### config.mk
export PLATFORM = asap7
export DESIGN_NAME = rotator8_dual_flat
export DESIGN_NICKNAME = d
export VERILOG_FILES = /design/src/rtl/rotator8_dual_if.sv /design/src/rtl/rotator8_dual.sv /design/src/flat_wrapper.sv
export SDC_FILE = /design/constraint.sdc
export NUM_CORES = 1
export LEC_CHECK = 0
export ABC_AREA = 1
export BUFFER_PORTS_ARGS = -buffer_cell BUFx2_ASAP7_75t_R
export CAP_MARGIN = 10
export CORE_UTILIZATION = 55
export CORNER = WC
export CTS_CLUSTER_DIAMETER = 30
export DETAILED_ROUTE_END_ITERATION = 8
export PLACE_DENSITY = 0.81
export SLEW_MARGIN = 20
export SYNTH_ARGS = -nofsm -noshare
export SYNTH_HDL_FRONTEND = slang
export SYNTH_SLANG_ARGS = --single-unit
### constraint.sdc
# times in ps, capacitances in fF
create_clock -name clk -period 400 [get_ports clk]
set_input_delay 60 -clock clk [delete_from_list [all_inputs] [get_ports clk]]
set_output_delay 60 -clock clk [all_outputs]
set_load 3 [all_outputs]
### src/rtl/rotator8_dual_if.sv
// Request/result bundle for rotator8_dual: operand, amount and direction in;
// rotated result, valid and sticky self-check flag out.
interface rotator8_dual_if;
    logic       in_valid;
    logic [7:0] a;
    logic [2:0] amt;
    logic       choice;
    logic [7:0] y;
    logic       out_valid;
    logic       mismatch;

    modport master (
        output in_valid, a, amt, choice,
        input  y, out_valid, mismatch
    );

    modport slave (
        input  in_valid, a, amt, choice,
        output y, out_valid, mismatch
    );
endinterface

### src/rtl/rotator8_dual.sv
// 8-bit bidirectional barrel rotator built twice: a log-stage network drives y,
// a case-per-amount network cross-checks it and sets a sticky mismatch flag.
module rotator8_dual #(
    parameter bit OUT_REG = 1'b1
) (
    input logic            clk,
    input logic            reset,
    rotator8_dual_if.slave bus
);

    logic [7:0] s0, s1, stage_y, case_y;
    logic [7:0] y_q;
    logic       out_valid_q, mismatch_q;

    // Log network: rotate by 1, 2, 4; choice=1 rotates left, 0 rotates right.
    always_comb begin
        s0 = bus.a;
        if (bus.amt[0]) s0 = bus.choice ? {bus.a[6:0], bus.a[7]} : {bus.a[0], bus.a[7:1]};
        s1 = s0;
        if (bus.amt[1]) s1 = bus.choice ? {s0[5:0], s0[7:6]} : {s0[1:0], s0[7:2]};
        stage_y = s1;
        // Rotate by 4 is the same in both directions.
        if (bus.amt[2]) stage_y = {s1[3:0], s1[7:4]};
    end

    always_comb begin
        case_y = bus.a;
        case ({bus.choice, bus.amt})
            4'b0000: case_y = bus.a;
            4'b0001: case_y = {bus.a[0],   bus.a[7:1]};
            4'b0010: case_y = {bus.a[1:0], bus.a[7:2]};
            4'b0011: case_y = {bus.a[2:0], bus.a[7:3]};
            4'b0100: case_y = {bus.a[3:0], bus.a[7:4]};
            4'b0101: case_y = {bus.a[4:0], bus.a[7:5]};
            4'b0110: case_y = {bus.a[5:0], bus.a[7:6]};
            4'b0111: case_y = {bus.a[6:0], bus.a[7]};
            4'b1000: case_y = bus.a;
            4'b1001: case_y = {bus.a[6:0], bus.a[7]};
            4'b1010: case_y = {bus.a[5:0], bus.a[7:6]};
            4'b1011: case_y = {bus.a[4:0], bus.a[7:5]};
            4'b1100: case_y = {bus.a[3:0], bus.a[7:4]};
            4'b1101: case_y = {bus.a[2:0], bus.a[7:3]};
            4'b1110: case_y = {bus.a[1:0], bus.a[7:2]};
            4'b1111: case_y = {bus.a[0],   bus.a[7:1]};
            default: case_y = bus.a;
        endcase
    end

    always_ff @(posedge clk or posedge reset) begin
        if (reset) begin
            y_q         <= 8'h00;
            out_valid_q <= 1'b0;
            mismatch_q  <= 1'b0;
        end else begin
            out_valid_q <= bus.in_valid;
            if (bus.in_valid) begin
                y_q <= stage_y;
                if (case_y != stage_y) mismatch_q <= 1'b1;
            end
        end
    end

    // Unregistered mode still uses y_q so y holds while in_valid is low.
    always_comb begin
        if (OUT_REG) begin
            bus.y         = y_q;
            bus.out_valid = out_valid_q;
        end else begin
            bus.y         = bus.in_valid ? stage_y : y_q;
            bus.out_valid = bus.in_valid;
        end
        bus.mismatch = mismatch_q;
    end

endmodule

### src/flat_wrapper.sv
// flat-port wrapper written by rule: the top's interface ports become plain ports
module rotator8_dual_flat 
#(
    parameter bit OUT_REG = 1'b1
)
  (clk, reset, bus_in_valid, bus_a, bus_amt, bus_choice, bus_y, bus_out_valid, bus_mismatch);
  rotator8_dual_if bus_i ();
  input logic clk;
  input logic reset;
  input wire logic [$bits(bus_i.in_valid)-1:0] bus_in_valid;
  input wire logic [$bits(bus_i.a)-1:0] bus_a;
  input wire logic [$bits(bus_i.amt)-1:0] bus_amt;
  input wire logic [$bits(bus_i.choice)-1:0] bus_choice;
  output wire logic [$bits(bus_i.y)-1:0] bus_y;
  output wire logic [$bits(bus_i.out_valid)-1:0] bus_out_valid;
  output wire logic [$bits(bus_i.mismatch)-1:0] bus_mismatch;
  assign bus_i.in_valid = bus_in_valid;
  assign bus_i.a = bus_a;
  assign bus_i.amt = bus_amt;
  assign bus_i.choice = bus_choice;
  assign bus_y = bus_i.y;
  assign bus_out_valid = bus_i.out_valid;
  assign bus_mismatch = bus_i.mismatch;
  rotator8_dual #(.OUT_REG(OUT_REG)) u_core (.clk(clk), .reset(reset), .bus(bus_i));
endmodule
==> results of run 1 <==
==> metal layers <==
metal,global-route usage,up-vias,wire [um],part of all wire
M7,0,-,0,0
M6,0,0,0,0
M5,0.0255,0,10,0.042
M4,0.0233,11,22,0.093
M3,0.138,47,128,0.54
M2,0.129,559,75,0.32
M1,-,460,-,-
==> cell usage after synthesis <==
master,instances
NOR2x2_ASAP7_75t_R,2
BUFx6f_ASAP7_75t_R,2
OAI21x1_ASAP7_75t_R,32
AOI21x1_ASAP7_75t_R,16
NOR2x1_ASAP7_75t_R,22
INVx1_ASAP7_75t_R,10
NAND2x1_ASAP7_75t_R,24
BUFx12f_ASAP7_75t_R,2
INVx2_ASAP7_75t_R,4
TIELOx1_ASAP7_75t_R,1
DFFASRHQNx1_ASAP7_75t_R,9
BUFx10_ASAP7_75t_R,1
BUFx4f_ASAP7_75t_R,2
INVx11_ASAP7_75t_R,1
TIEHIx1_ASAP7_75t_R,1
BUFx2_ASAP7_75t_R,1
==> through the flow <==
| step | cells | area, um^2 |
|---|---|---|
| finish | 197 | 17.8 |
| global route | 197 | 17.8 |
| CTS | 197 | 17.8 |
| detailed placement | 193 | 17.6 |
| global placement | 193 | 17.6 |
| floorplan | 138 | 16.0 |
==> sequential cells by signal, indices dropped and copies added, names as in the netlist <==
| name | count |
|---|---|
| u_core.bus.y | 8 |
| u_core.bus.out_valid | 1 |
==> report_power, final <==
part / switching (uW) / internal (uW)
combinational: 23.4 / 11.5
clock: 6.67 / 7.84
sequential: 0.716 / 20.4
==> logic make-up after synthesis <==
| kind of cell | after synthesis | share of synthesized area |
|---|---|---|
| simple gates | 48 | 0.277 |
| other cells | 2 | 0.00561 |
| flops | 9 | 0.219 |
| compound gates | 48 | 0.359 |
| buf+inv | 23 | 0.140 |
==> layout make-up <==
type | instances | share of cell area
multi-input cells | 96 | 0.556
flip-flops and latches | 9 | 0.191
repair buffers | 25 | 0.102
well taps | 38 | 0.0621
inverters | 15 | 0.0482
tie cells | 10 | 0.0245
clock buffers | 4 | 0.0163
==> worst paths after layout <==
path / cells past startpoint / endpoint / slack [ps] / startpoint
worst max-delay path: 8 / u_core.bus.y[7]$_DFFE_PP0P_ / 89 / bus_choice
worst min-delay path: 2 / u_core.bus.y[4]$_DFFE_PP0P_ / 26 / reset
worst max register to register: 3 / u_core.bus.y[0]$_DFFE_PP0P_ / 222 / u_core.bus.y[0]$_DFFE_PP0P_
worst min register to register: 3 / u_core.bus.y[3]$_DFFE_PP0P_ / 100 / u_core.bus.y[3]$_DFFE_PP0P_
max in group asynchronous: 2 / u_core.bus.y[5]$_DFFE_PP0P_ / 343 / reset
min in group clk: 1 / u_core.bus.out_valid$_DFF_PP0_ / 29 / bus_in_valid
==> results, run 1 <==
- The flow ran to the end, and the final reports show no timing, DRC or antenna violations.
- The analysis attributes to cell leakage a power of 0.147 uW.
- The number of cells upsized or downsized after cts is 0.
- The area of the mapped netlist is 15.6 um^2.
- The sequential cell area fraction in the yosys report is 0.219.
- The count of synthesis-stage warnings from yosys is 1.
- The first-pass GRT wire length is 449 um.
- For this run, the total global-route usage over all layers was measured as 0.0648.
- STA classifies the critical path startpoint as a primary input.
- Final hold analysis gives a worst-case slack of 26.0 ps.
- The vertical die dimension is 7.33 um.
- The count of nets after finishing is 175.
- The via density per instance is 5.47.
- STA puts the critical path data arrival time at 334 ps.
- The achievable frequency is 3210 MHz.
- On the final layout, the worst clock skew is 0 ps.
- The synthesized instance count is 130.
- In this run the deepest clock path goes through 2 buffers.
- Setup slack closes at 88.5 ps.
- In the final timing run, aggregate negative setup slack is 0 ps.
- The worst IR drop on VDD is 0.00221 V.
- CTS built an H-tree with a depth of 1.
- The critical path's largest stage delay is 61 ps.
- After clock tree synthesis, the flow added hold-fix buffers numbering 0.
- In the finished design, the share of the clock period the worst path needs comes to 0.779.
- The worst setup path is captured at a flip-flop.
- The final number of hold-violating endpoints is 0.
- By area the synthesized netlist is led by OAI21x1_ASAP7_75t_R, DFFASRHQNx1_ASAP7_75t_R, NAND2x1_ASAP7_75t_R.
- Setup repair after global routing left no endpoint under its margin.
- The kind of cell with the highest combined delay on the critical path is buffers and inverters.
- The initial utilization of the core area, before any placement, comes to 0.575.
- The die span in x is 7.33 um.
- The worst path in the final design needs a cycle of 311 ps, including I/O delays and setup.
- Max-cap violations in this run came to 0.
- The clock sink count is 9.
- The master cell of the clock root buffer is BUFx2_ASAP7_75t_R.
- The remaining design rule violation count is 0.
- The iteration count of the initial detailed-routing pass is 2.
- At the later pin of the worst-skew pair, clock insertion delay measures 56 ps.
- The first routing iteration left 15 violations.
- Registers take 3.41 um^2.
- The residual antenna-violating net count after detailed routing is 0.
- The largest total area in the synthesized netlist belongs to OAI21x1_ASAP7_75t_R.
- The remaining global-route overflow is 0.
- Of all nets on the critical path, the largest fanout is 16.
- Traced cell by cell, the critical path runs through BUFx2 -> INVx11 -> NOR2x1 -> OAI21x1 -> NOR2x1 -> AOI21x1 -> NOR2x1 -> OAI21x1.
- After floorplanning, the core was divided into 19 placement rows.
- By startpoint and endpoint, the worst setup path is classified as in2reg.
- The most numerous cell on the critical path is NOR2x1_ASAP7_75t_R.
- Entering global routing, the biggest net connects 17 pins.
- The multi-input combinational cells in the finished layout cover a total of 9.91 um^2.
- The number of synthesized register bits is 9.
- Leaving out fill and tap cells, the most frequent cells in the layout are OAI21x1_ASAP7_75t_R, BUFx2_ASAP7_75t_R, NAND2x1_ASAP7_75t_R, NOR2x1_ASAP7_75t_R, AOI21x1_ASAP7_75t_R.
- The layout has 154 filler cells.
- The final core utilization is 0.657.
- The number of buffers added on ports is 23.
- The average instance in the mapped netlist occupies 0.120 um^2.
- The total die area is 53.7 um^2.
- For this design the ratio of total power to cell area is 3970 nW/um^2.
- The last weighted congestion value of the routability-driven placer is 0.459.
- The number of CTS-inserted buffers is 3.
- The total power draw is 70.8 uW.
- The clock tree from TritonCTS is done.
- The final-report max-slew violation count is 0.
- The vias after detailed routing is 1077.
- The HPWL after detailed placement is 221 um.
- The commonest non-fill, non-tap cell in the layout is OAI21x1_ASAP7_75t_R.
- After synthesis, the netlist uses 16 different library cells.
- Of the post-synthesis cell area, the dominant cell type holds 0.239.
- The total setup violations reported at the end of the flow is 0.
- Post-CTS timing repair inserted 0 buffers for setup.
- The number of buffers and inverters on the critical path is 2.
- The area growth from synthesis to final layout is 14.4%.
- After detailed routing, the average wire length per cell comes to 1.20 um.
- The slowest stage cell on the critical path is BUFx2_ASAP7_75t_R.
- The relative max-transition margin is 0.627.
- The placeable core region is 27.1 um^2.
- The overall routed net length is 237 um.
- The transition time of the tightest slew-check pin is 119 ps.
- Before CTS, the worst setup slack after placement is 25.9 ps.
- The number of antenna diodes in the final layout is 0.
- The clock slew at the register clock pins of the worst setup and hold paths is 27 ps.
- The critical path required time is 423 ps.
- In this run the worst hold path is classified as in2async.
- The fraction of final layout cells with drive strength greater than 1 is 0.226.
- The number of global-route vias before repair is 1112.
- The total I/O pin count is 25.
No activity file was read; power rests on OpenSTA's default activity.
==> inputs of run 2 (changes only) <==
==> constraint.sdc (replaced) <==
# times in ps, capacitances in fF
create_clock -name clk -period 290 [get_ports clk]
set_input_delay 43.5 -clock clk [delete_from_list [all_inputs] [get_ports clk]]
set_output_delay 43.5 -clock clk [all_outputs]
set_load 3 [all_outputs]
==> results, run 2 (same netlist as run 1, synthesis figures left out) <==
- The remaining design rule violation count is 0 (unchanged).
- The critical path depth is 8 (unchanged).
- Status: finished clean (unchanged).
- The kind of start point of the critical path is a primary input (unchanged).
- The path type of the worst min-delay path is in2async (unchanged).
- The mean routed wirelength per cell was 1.28 um (was 1.20 um).
- The number of filler cells placed in the layout is 150 (was 154).
- The master cell of the clock root buffer is BUFx2_ASAP7_75t_R (unchanged).
- The start point of the critical path is bus_choice (unchanged).
- The clock sink count is 9 (unchanged).
- The kind of cell with the highest combined delay on the critical path is compound AO/OA/AOI/OAI gates (was buffers and inverters).
- The via density per instance is 5.45 (was 5.47).
- The total die area is 53.7 um^2 (unchanged).
- The floorplan row count is 19 (unchanged).
- The area growth from synthesis to final layout is 18.5% (was 14.4%).
- The internal reg-to-reg setup slack is 113 ps (was 222 ps).
- The number of global-route vias before repair is 1148 (was 1112).
- The H-tree depth is 1 (unchanged).
- Most frequent cells in the layout: OAI21x1_ASAP7_75t_R, BUFx2_ASAP7_75t_R, NAND2x1_ASAP7_75t_R, NOR2x1_ASAP7_75t_R, AOI21x1_ASAP7_75t_R (unchanged).
- The combined buffer and inverter count along the critical path is 2 (unchanged).
- The final HPWL from detailed placement is 229 um (was 221 um).
- The final number of hold-violating endpoints is 0 (unchanged).
- The proportion of total power due to net switching is 0.436 (about the same).
- The total power draw came to 100 uW (was 70.8 uW).
- The relative max-transition margin is 0.631 (was 0.627).
- The final setup skew is 0 ps (unchanged).
- The max-cap violation count is 0 (unchanged).
- The data arrival at the endpoint of the critical path came to 282 ps (was 334 ps).
- The aggregate negative setup slack came to 0 ps (unchanged).
- The count of nets after finishing is 182 (was 175).
- Setup repair after global routing missed its margin: no (unchanged).
- The maximum fanout along the worst path came to 10 (was 16).
- Critical-path cell list: BUFx3 -> INVx11 -> NOR2x1 -> OAI21x1 -> NOR2x1 -> AOI21x1 -> NOR2x1 -> OAI21x1 (was BUFx2 -> INVx11 -> NOR2x1 -> OAI21x1 -> NOR2x1 -> AOI21x1 -> NOR2x1 -> OAI21x1).
- The last weighted congestion value of the routability-driven placer came to 0.476 (was 0.459).
- The capture point of the worst reg-to-reg path is u_core.bus.y[2]$_DFFE_PP0P_ (was u_core.bus.y[0]$_DFFE_PP0P_).
- The worst IR drop on VDD was 0.00262 V (was 0.00221 V).
- The vias after detailed routing is 1112 (was 1077).
- The endpoint of the worst setup timing path is u_core.bus.y[7]$_DFFE_PP0P_ (unchanged).
- The time the final worst path needs with I/O delays and setup is 257 ps.
- The kind of critical path is in2reg (unchanged).
- The remaining global-route overflow is 0 (unchanged).
- The placeable core region was 27.1 um^2 (unchanged).
- The final-report max-slew violation count is 0 (unchanged).
- The static leakage power is 0.157 uW (was 0.147 uW).
- The vertical die dimension is 7.33 um (unchanged).
- The sequential share of power is 0.292 (was 0.299).
- The global-route usage over all layers is 0.0689 (was 0.0648).
- The maximum count of clock buffers along a single path is 2 (unchanged).
- The combinational group share of total power is 0.502 (was 0.496).
- The iteration count of the initial detailed-routing pass is 2 (unchanged).
- The first-pass GRT wire length is 469 um (was 449 um).
- The fraction of final layout cells with drive strength greater than 1 is 0.259 (was 0.226).
- The number of CTS-inserted buffers is 3 (unchanged).
- The die span in x was 7.33 um (unchanged).
- The commonest non-fill, non-tap cell in the layout is OAI21x1_ASAP7_75t_R (unchanged).
- The number of cells on the worst reg-to-reg path is 3 (unchanged).
- The internal power consumption is 56.2 uW (was 39.8 uW).
- The overall routed net length is 261 um (was 237 um).
- The slowest stage cell on the critical path is BUFx3_ASAP7_75t_R (was BUFx2_ASAP7_75t_R).
- The residual antenna-violating net count after detailed routing is 0 (unchanged).
- The power per standard cell area is 5410 nW/um^2 (was 3970 nW/um^2).
- The most numerous cell on the critical path is NOR2x1_ASAP7_75t_R (unchanged).
- The number of diodes is 0 (unchanged).
- The switching power is 43.6 uW (was 30.8 uW).
- The nature of the critical path endpoint is a flip-flop (unchanged).
- The clock tree from TritonCTS was done (unchanged).
- The portion of the clock cycle consumed by the worst path in the final layout is 0.887.
- The clock group share of total power was 0.206 (was 0.205).
- The initial DRC count came to 26 (was 15).
- The transition time of the tightest slew-check pin is 118 ps (was 119 ps).
- The achievable frequency is 3890 MHz.
- The initial core utilization was 0.575 (unchanged).
- The startpoint of the worst-slack reg-to-reg timing path is u_core.bus.y[2]$_DFFE_PP0P_ (was u_core.bus.y[0]$_DFFE_PP0P_).
- The flip-flop count of the largest register after layout is 8 (unchanged).
- The latest clock arrival within the worst-skew pair is 57 ps (was 56 ps).
- The total I/O pin count is 25 (unchanged).
- The critical path's largest stage delay is 47 ps (was 61 ps).
- The pin count of the biggest net entering global routing is 11 (was 17).
- The critical path required time is 315 ps (was 423 ps).
- The total setup violations reported at the end of the flow was 0 (unchanged).
- The clock slew at the register clock pins of the worst setup and hold paths is 28 ps (was 27 ps).
- The number of buffers added on ports is 23 (unchanged).
==> run 2: cell type report <==
| type | count | area (um^2) | area share |
|---|---|---|---|
| Timing Repair Buffer | 32 | 2.46 | 0.133 |
| Clock buffer | 4 | 0.292 | 0.0158 |
| Sequential cell | 9 | 3.41 | 0.185 |
| Multi-Input combinational cell | 96 | 9.91 | 0.536 |
| Inverter | 15 | 0.860 | 0.0465 |
| Tie cell | 10 | 0.437 | 0.0237 |
| Tap cell | 38 | 1.11 | 0.0599 |
==> run 2: repair_timing <==
item | in CTS | in global routing
setup endpoints to repair | 0 | 2
setup buffers | 0 | 0
hold buffers | 1 | 0
resized for setup | 0 | 1
hold endpoints to repair | 1 | 0
==> run 2: routing by layer <==
| layer | up-vias | routed length, um | global-route usage |
|---|---|---|---|
| M7 | - | 0 | 0 |
| M6 | 0 | 0 | 0 |
| M1 | 474 | - | - |
| M5 | 0 | 12 | 0.0321 |
| M2 | 579 | 86 | 0.136 |
| M3 | 47 | 137 | 0.147 |
| M4 | 12 | 25 | 0.0217 |
==> run 2: power by group through the flow <==
| stage | combinational [uW] | clock (uW) | sequential, uW |
|---|---|---|---|
| after floorplan | 41.2 | 0 | 29.6 |
| after global placement | 49.4 | 0 | 29.7 |
| after detailed placement | 50.2 | 0 | 29.7 |
| after CTS | 50.5 | 20.7 | 29.2 |
| after global routing | 53.1 | 21.6 | 29.3 |
| final | 50.2 | 20.6 | 29.2 |
==> run 2: worst min path at each step <==
stage | from | slack [ps] | endpoint
global route | reset | 10 | u_core.bus.out_valid$_DFF_PP0_
detailed placement | bus_in_valid | 56 | u_core.bus.out_valid$_DFF_PP0_
global placement | bus_in_valid | 56 | u_core.bus.out_valid$_DFF_PP0_
floorplan | bus_in_valid | 25 | u_core.bus.out_valid$_DFF_PP0_
CTS | reset | 9 | u_core.bus.out_valid$_DFF_PP0_
finish | reset | 10 | u_core.bus.out_valid$_DFF_PP0_
==> run 2: stage by stage <==
step | setup WS [ps] | util | instances | hold WS [ps] | area [um^2]
finish | 32.9 | 0.681 | 204 | 9.55 | 18.5
CTS | 11.9 | 0.680 | 204 | 9.44 | 18.5
global route | 18.9 | 0.681 | 204 | 10.2 | 18.5
floorplan | 0.0760 | - | 138 | 24.6 | 16.0
detailed placement | -50.2 | 0.667 | 199 | 56.4 | 18.1
global placement | -46.4 | 0.667 | 199 | 55.8 | 18.1
==> inputs of run 3 (changes only) <==
--- a/config.mk
+++ b/config.mk
@@ -5,7 +5,7 @@
 export SDC_FILE = /design/constraint.sdc
 export NUM_CORES = 1
 export LEC_CHECK = 0
-export ABC_AREA = 1
+export ABC_AREA = 0
 export BUFFER_PORTS_ARGS = -buffer_cell BUFx2_ASAP7_75t_R
 export CAP_MARGIN = 10
 export CORE_UTILIZATION = 55
==> results, run 3 <==
- The mean routed wirelength per cell came to 1.52 um (was 1.28 um).
- The number of synthesized register bits is 9 (unchanged).
- The overall routed net length was 338 um (was 261 um).
- The global-route usage over all layers was 0.0852 (was 0.0689).
- The remaining global-route overflow came to 0 (unchanged).
- The residual antenna-violating net count after detailed routing is 0 (unchanged).
- The clock tree from TritonCTS was done (unchanged).
- The time the final worst path needs with I/O delays and setup came to 276 ps (was 257 ps).
- The final-report max-slew violation count is 0 (unchanged).
- The initial core utilization came to 0.598 (was 0.575).
- The fraction of final layout cells with drive strength greater than 1 came to 0.513 (was 0.259).
- The number of filler cells placed in the layout came to 126 (was 150).
- The remaining design rule violation count was 0 (unchanged).
- Synth cell count leaders: INVx1_ASAP7_75t_R, OA211x2_ASAP7_75t_R, NAND2x1_ASAP7_75t_R (was OAI21x1_ASAP7_75t_R, NAND2x1_ASAP7_75t_R, NOR2x1_ASAP7_75t_R).
- The commonest non-fill, non-tap cell in the layout is BUFx2_ASAP7_75t_R (was OAI21x1_ASAP7_75t_R).
- The via density per instance is 6.15 (was 5.45).
- The count of synthesis-stage warnings from yosys is 1 (unchanged).
- The kind of critical path is in2reg (unchanged).
- The synthesized area divided by synthesized cell count is 0.114 um^2 (was 0.120 um^2).
- The vertical die dimension is 7.21 um (was 7.33 um).
- The last weighted congestion value of the routability-driven placer was 0.504 (was 0.476).
- The relative max-transition margin came to 0.658 (was 0.631).
- Most frequent cells in the layout: BUFx2_ASAP7_75t_R, INVx1_ASAP7_75t_R, OA211x2_ASAP7_75t_R, NAND2x1_ASAP7_75t_R (was OAI21x1_ASAP7_75t_R, BUFx2_ASAP7_75t_R, NAND2x1_ASAP7_75t_R, NOR2x1_ASAP7_75t_R, AOI21x1_ASAP7_75t_R).
- The total die area is 51.9 um^2 (was 53.7 um^2).
- The max-cap violation count is 0 (unchanged).
- The critical path required time is 316 ps (was 315 ps).
- The sequential cell area fraction in the yosys report is 0.229 (was 0.219).
- The path type of the worst min-delay path was in2reg (was in2async).
- The combinational group share of total power was 0.519 (was 0.502).
- The maximum fanout along the worst path is 14 (was 10).
- Dominant cells by area after synthesis: DFFASRHQNx1_ASAP7_75t_R, OA211x2_ASAP7_75t_R, INVx1_ASAP7_75t_R (was OAI21x1_ASAP7_75t_R, DFFASRHQNx1_ASAP7_75t_R, NAND2x1_ASAP7_75t_R).
- The floorplan row count came to 18 (was 19).
- The data arrival at the endpoint of the critical path is 302 ps (was 282 ps).
- The clock sink count is 9 (unchanged).
- The fraction of registers with async set or reset after synthesis was 1.00 (unchanged).
- The total I/O pin count is 25 (unchanged).
- The count of nets after finishing was 203 (was 182).
- The sequential share of power is 0.292 (about the same).
- The portion of the clock cycle consumed by the worst path in the final layout is 0.951 (was 0.887).
- The worst IR drop on VDD was 0.00372 V (was 0.00262 V).
- The final number of hold-violating endpoints is 0 (unchanged).
- The most used flip-flop cell after synthesis is DFFASRHQNx1_ASAP7_75t_R (unchanged).
- The die span in x came to 7.21 um (was 7.33 um).
- The final HPWL from detailed placement came to 305 um (was 229 um).
- The static leakage power is 0.194 uW (was 0.157 uW).
- The area growth from synthesis to final layout is 33.5% (was 18.5%).
- The routed length on M3 came to 191 um (was 137 um).
- The number of CTS-inserted buffers is 3 (unchanged).
- The library cell with the highest instance count after synthesis is INVx1_ASAP7_75t_R (was OAI21x1_ASAP7_75t_R).
- The count of distinct cell types in the synthesized netlist is 23 (was 16).
- The maximum count of clock buffers along a single path is 2 (unchanged).
- The final setup skew is 0 ps (unchanged).
- The number of buffers added on ports is 23 (unchanged).
- The area of the mapped netlist is 14.9 um^2 (was 15.6 um^2).
- The master cell of the clock root buffer was BUFx2_ASAP7_75t_R (unchanged).
- The H-tree depth is 1 (unchanged).
- Setup repair after global routing missed its margin: no (unchanged).
- The kind of start point of the critical path is a primary input (unchanged).
- The final hold slack was 6.76 ps (was 9.55 ps).
- The transition time of the tightest slew-check pin is 109 ps (was 118 ps).
- The switching power came to 39.3 uW (was 43.6 uW).
- The M2 wire length is 107 um (was 86 um).
- The initial DRC count was 28 (was 26).
- The area share of the leading cell type in the synthesized netlist was 0.229 (was 0.239).
- The total power draw is 106 uW (was 100 uW).
- The power per standard cell area was 5330 nW/um^2 (was 5410 nW/um^2).
- The placeable core region is 24.9 um^2 (was 27.1 um^2).
- The internal power consumption was 66.6 uW (was 56.2 uW).
- The nature of the critical path endpoint was a flip-flop (unchanged).
- The topmost layer with routed signal wires is M5 (unchanged).
- The proportion of total power due to net switching is 0.370 (was 0.436).
- The number of diodes was 0 (unchanged).
- The latest clock arrival within the worst-skew pair came to 56 ps (was 57 ps).
- The number of global-route vias before repair came to 1341 (was 1148).
- The synthesized instance count is 131 (was 130).
- The largest area contributor in the netlist is DFFASRHQNx1_ASAP7_75t_R (was OAI21x1_ASAP7_75t_R).
- The vias after detailed routing is 1371 (was 1112).
- The achievable frequency is 3630 MHz (was 3890 MHz).
- Status: finished clean (unchanged).
- The total setup violations reported at the end of the flow is 0 (unchanged).
- The first-pass GRT wire length is 564 um (was 469 um).
- The iteration count of the initial detailed-routing pass is 3 (was 2).
- The clock group share of total power is 0.189 (was 0.206).
- The pin count of the biggest net entering global routing came to 17 (was 11).
- The internal reg-to-reg setup slack is 87 ps (was 113 ps).
- The wire length on M4 is 27 um (was 25 um).
- The clock slew at the register clock pins of the worst setup and hold paths is 26 ps (was 28 ps).
- The flip-flop count of the largest register after layout is 8 (unchanged).
run 3: cell types whose count changed in the layout (fill, tap and decap cells not counted), sizes merged, moves of 5 or more:
cell	change
OA211	+19
NOR2	-20
OR3	+7
AOI21	-12
BUF	+21
NAND2	-13
INV	+8
AO21	+7
OA21	+5
AND2	+7
OAI21	-27
run 3: kinds of logic (layout without fill, tap and decap cells):
kind of cell / Yosys count / after routing / synth area share
AOI/OAI and AO/OA: 56 / 56 / 0.443
DFF: 9 / 9 / 0.229
buffers and inverters: 32 / 80 / 0.130
and+or+nand+nor: 32 / 32 / 0.192
other: 2 / 10 / 0.00587
run 3: metrics by stage:
stage / instances / setup slack [ps] / instance area, um^2 / setup TNS, ps / utilization
after floorplan: 139 / -15.9 / 15.4 / -56.7 / -
after global placement: 218 / -56.3 / 19.5 / -430 / 0.782
after detailed placement: 218 / -62.1 / 19.5 / -473 / 0.782
after CTS: 223 / 0.492 / 19.9 / 0 / 0.797
after global routing: 223 / 9.39 / 19.9 / 0 / 0.798
final: 223 / 14.2 / 19.9 / 0 / 0.798
run 3: final cells by class:
class / instances / area [um^2] / share of cell area
clock buffers: 4 / 0.292 / 0.0147
repair buffers: 53 / 4.23 / 0.213
multi-input cells: 88 / 9.46 / 0.476
tie cells: 10 / 0.437 / 0.0220
well taps: 36 / 1.05 / 0.0528
inverters: 23 / 1.01 / 0.0506
flip-flops and latches: 9 / 3.41 / 0.172
run 3: critical path: stages:
cell	delay (ps)
BUFx3_ASAP7_75t_R	40
BUFx6f_ASAP7_75t_R	43
BUFx6f_ASAP7_75t_R	31
OA211x2_ASAP7_75t_R	50
OAI21x1_ASAP7_75t_R	25
AO32x1_ASAP7_75t_R	41
AO21x1_ASAP7_75t_R	27
run 3: path summary, 6_finish.rpt:
kind | depth (start not counted) | start | end
setup / recovery | 7 | bus_choice | u_core.bus.y[6]$_DFFE_PP0P_
hold / removal | 1 | bus_in_valid | u_core.bus.out_valid$_DFF_PP0_
setup reg to reg | 3 | u_core.bus.y[6]$_DFFE_PP0P_ | u_core.bus.y[6]$_DFFE_PP0P_
hold reg to reg | 1 | u_core.bus.y[7]$_DFFE_PP0P_ | u_core.bus.y[7]$_DFFE_PP0P_
max in group asynchronous | 2 | reset | u_core.bus.y[7]$_DFFE_PP0P_
min in group asynchronous | 2 | reset | u_core.bus.out_valid$_DFF_PP0_
run 3: layer usage:
metal,up-vias,GRT usage
M1,570,-
M2,722,0.154
M3,66,0.205
M4,13,0.0254
M5,0,0.0251
M6,0,0
M7,-,0
run 3: what timing repair did:
item	4_1_cts	5_1_grt
setup endpoints to repair	2	5
pin swaps	0	0
resized for setup	0	1
hold buffers	0	0
setup buffers	1	0
run 3: power groups by stage:
stage | sequential (uW) | combinational, uW | clock [uW]
finish | 31.0 | 55.0 | 20.1
floorplan | 31.3 | 39.2 | 0
global route | 31.2 | 57.5 | 21.3
CTS | 31.1 | 54.8 | 20.0
global placement | 31.5 | 53.5 | 0
detailed placement | 31.6 | 54.5 | 0
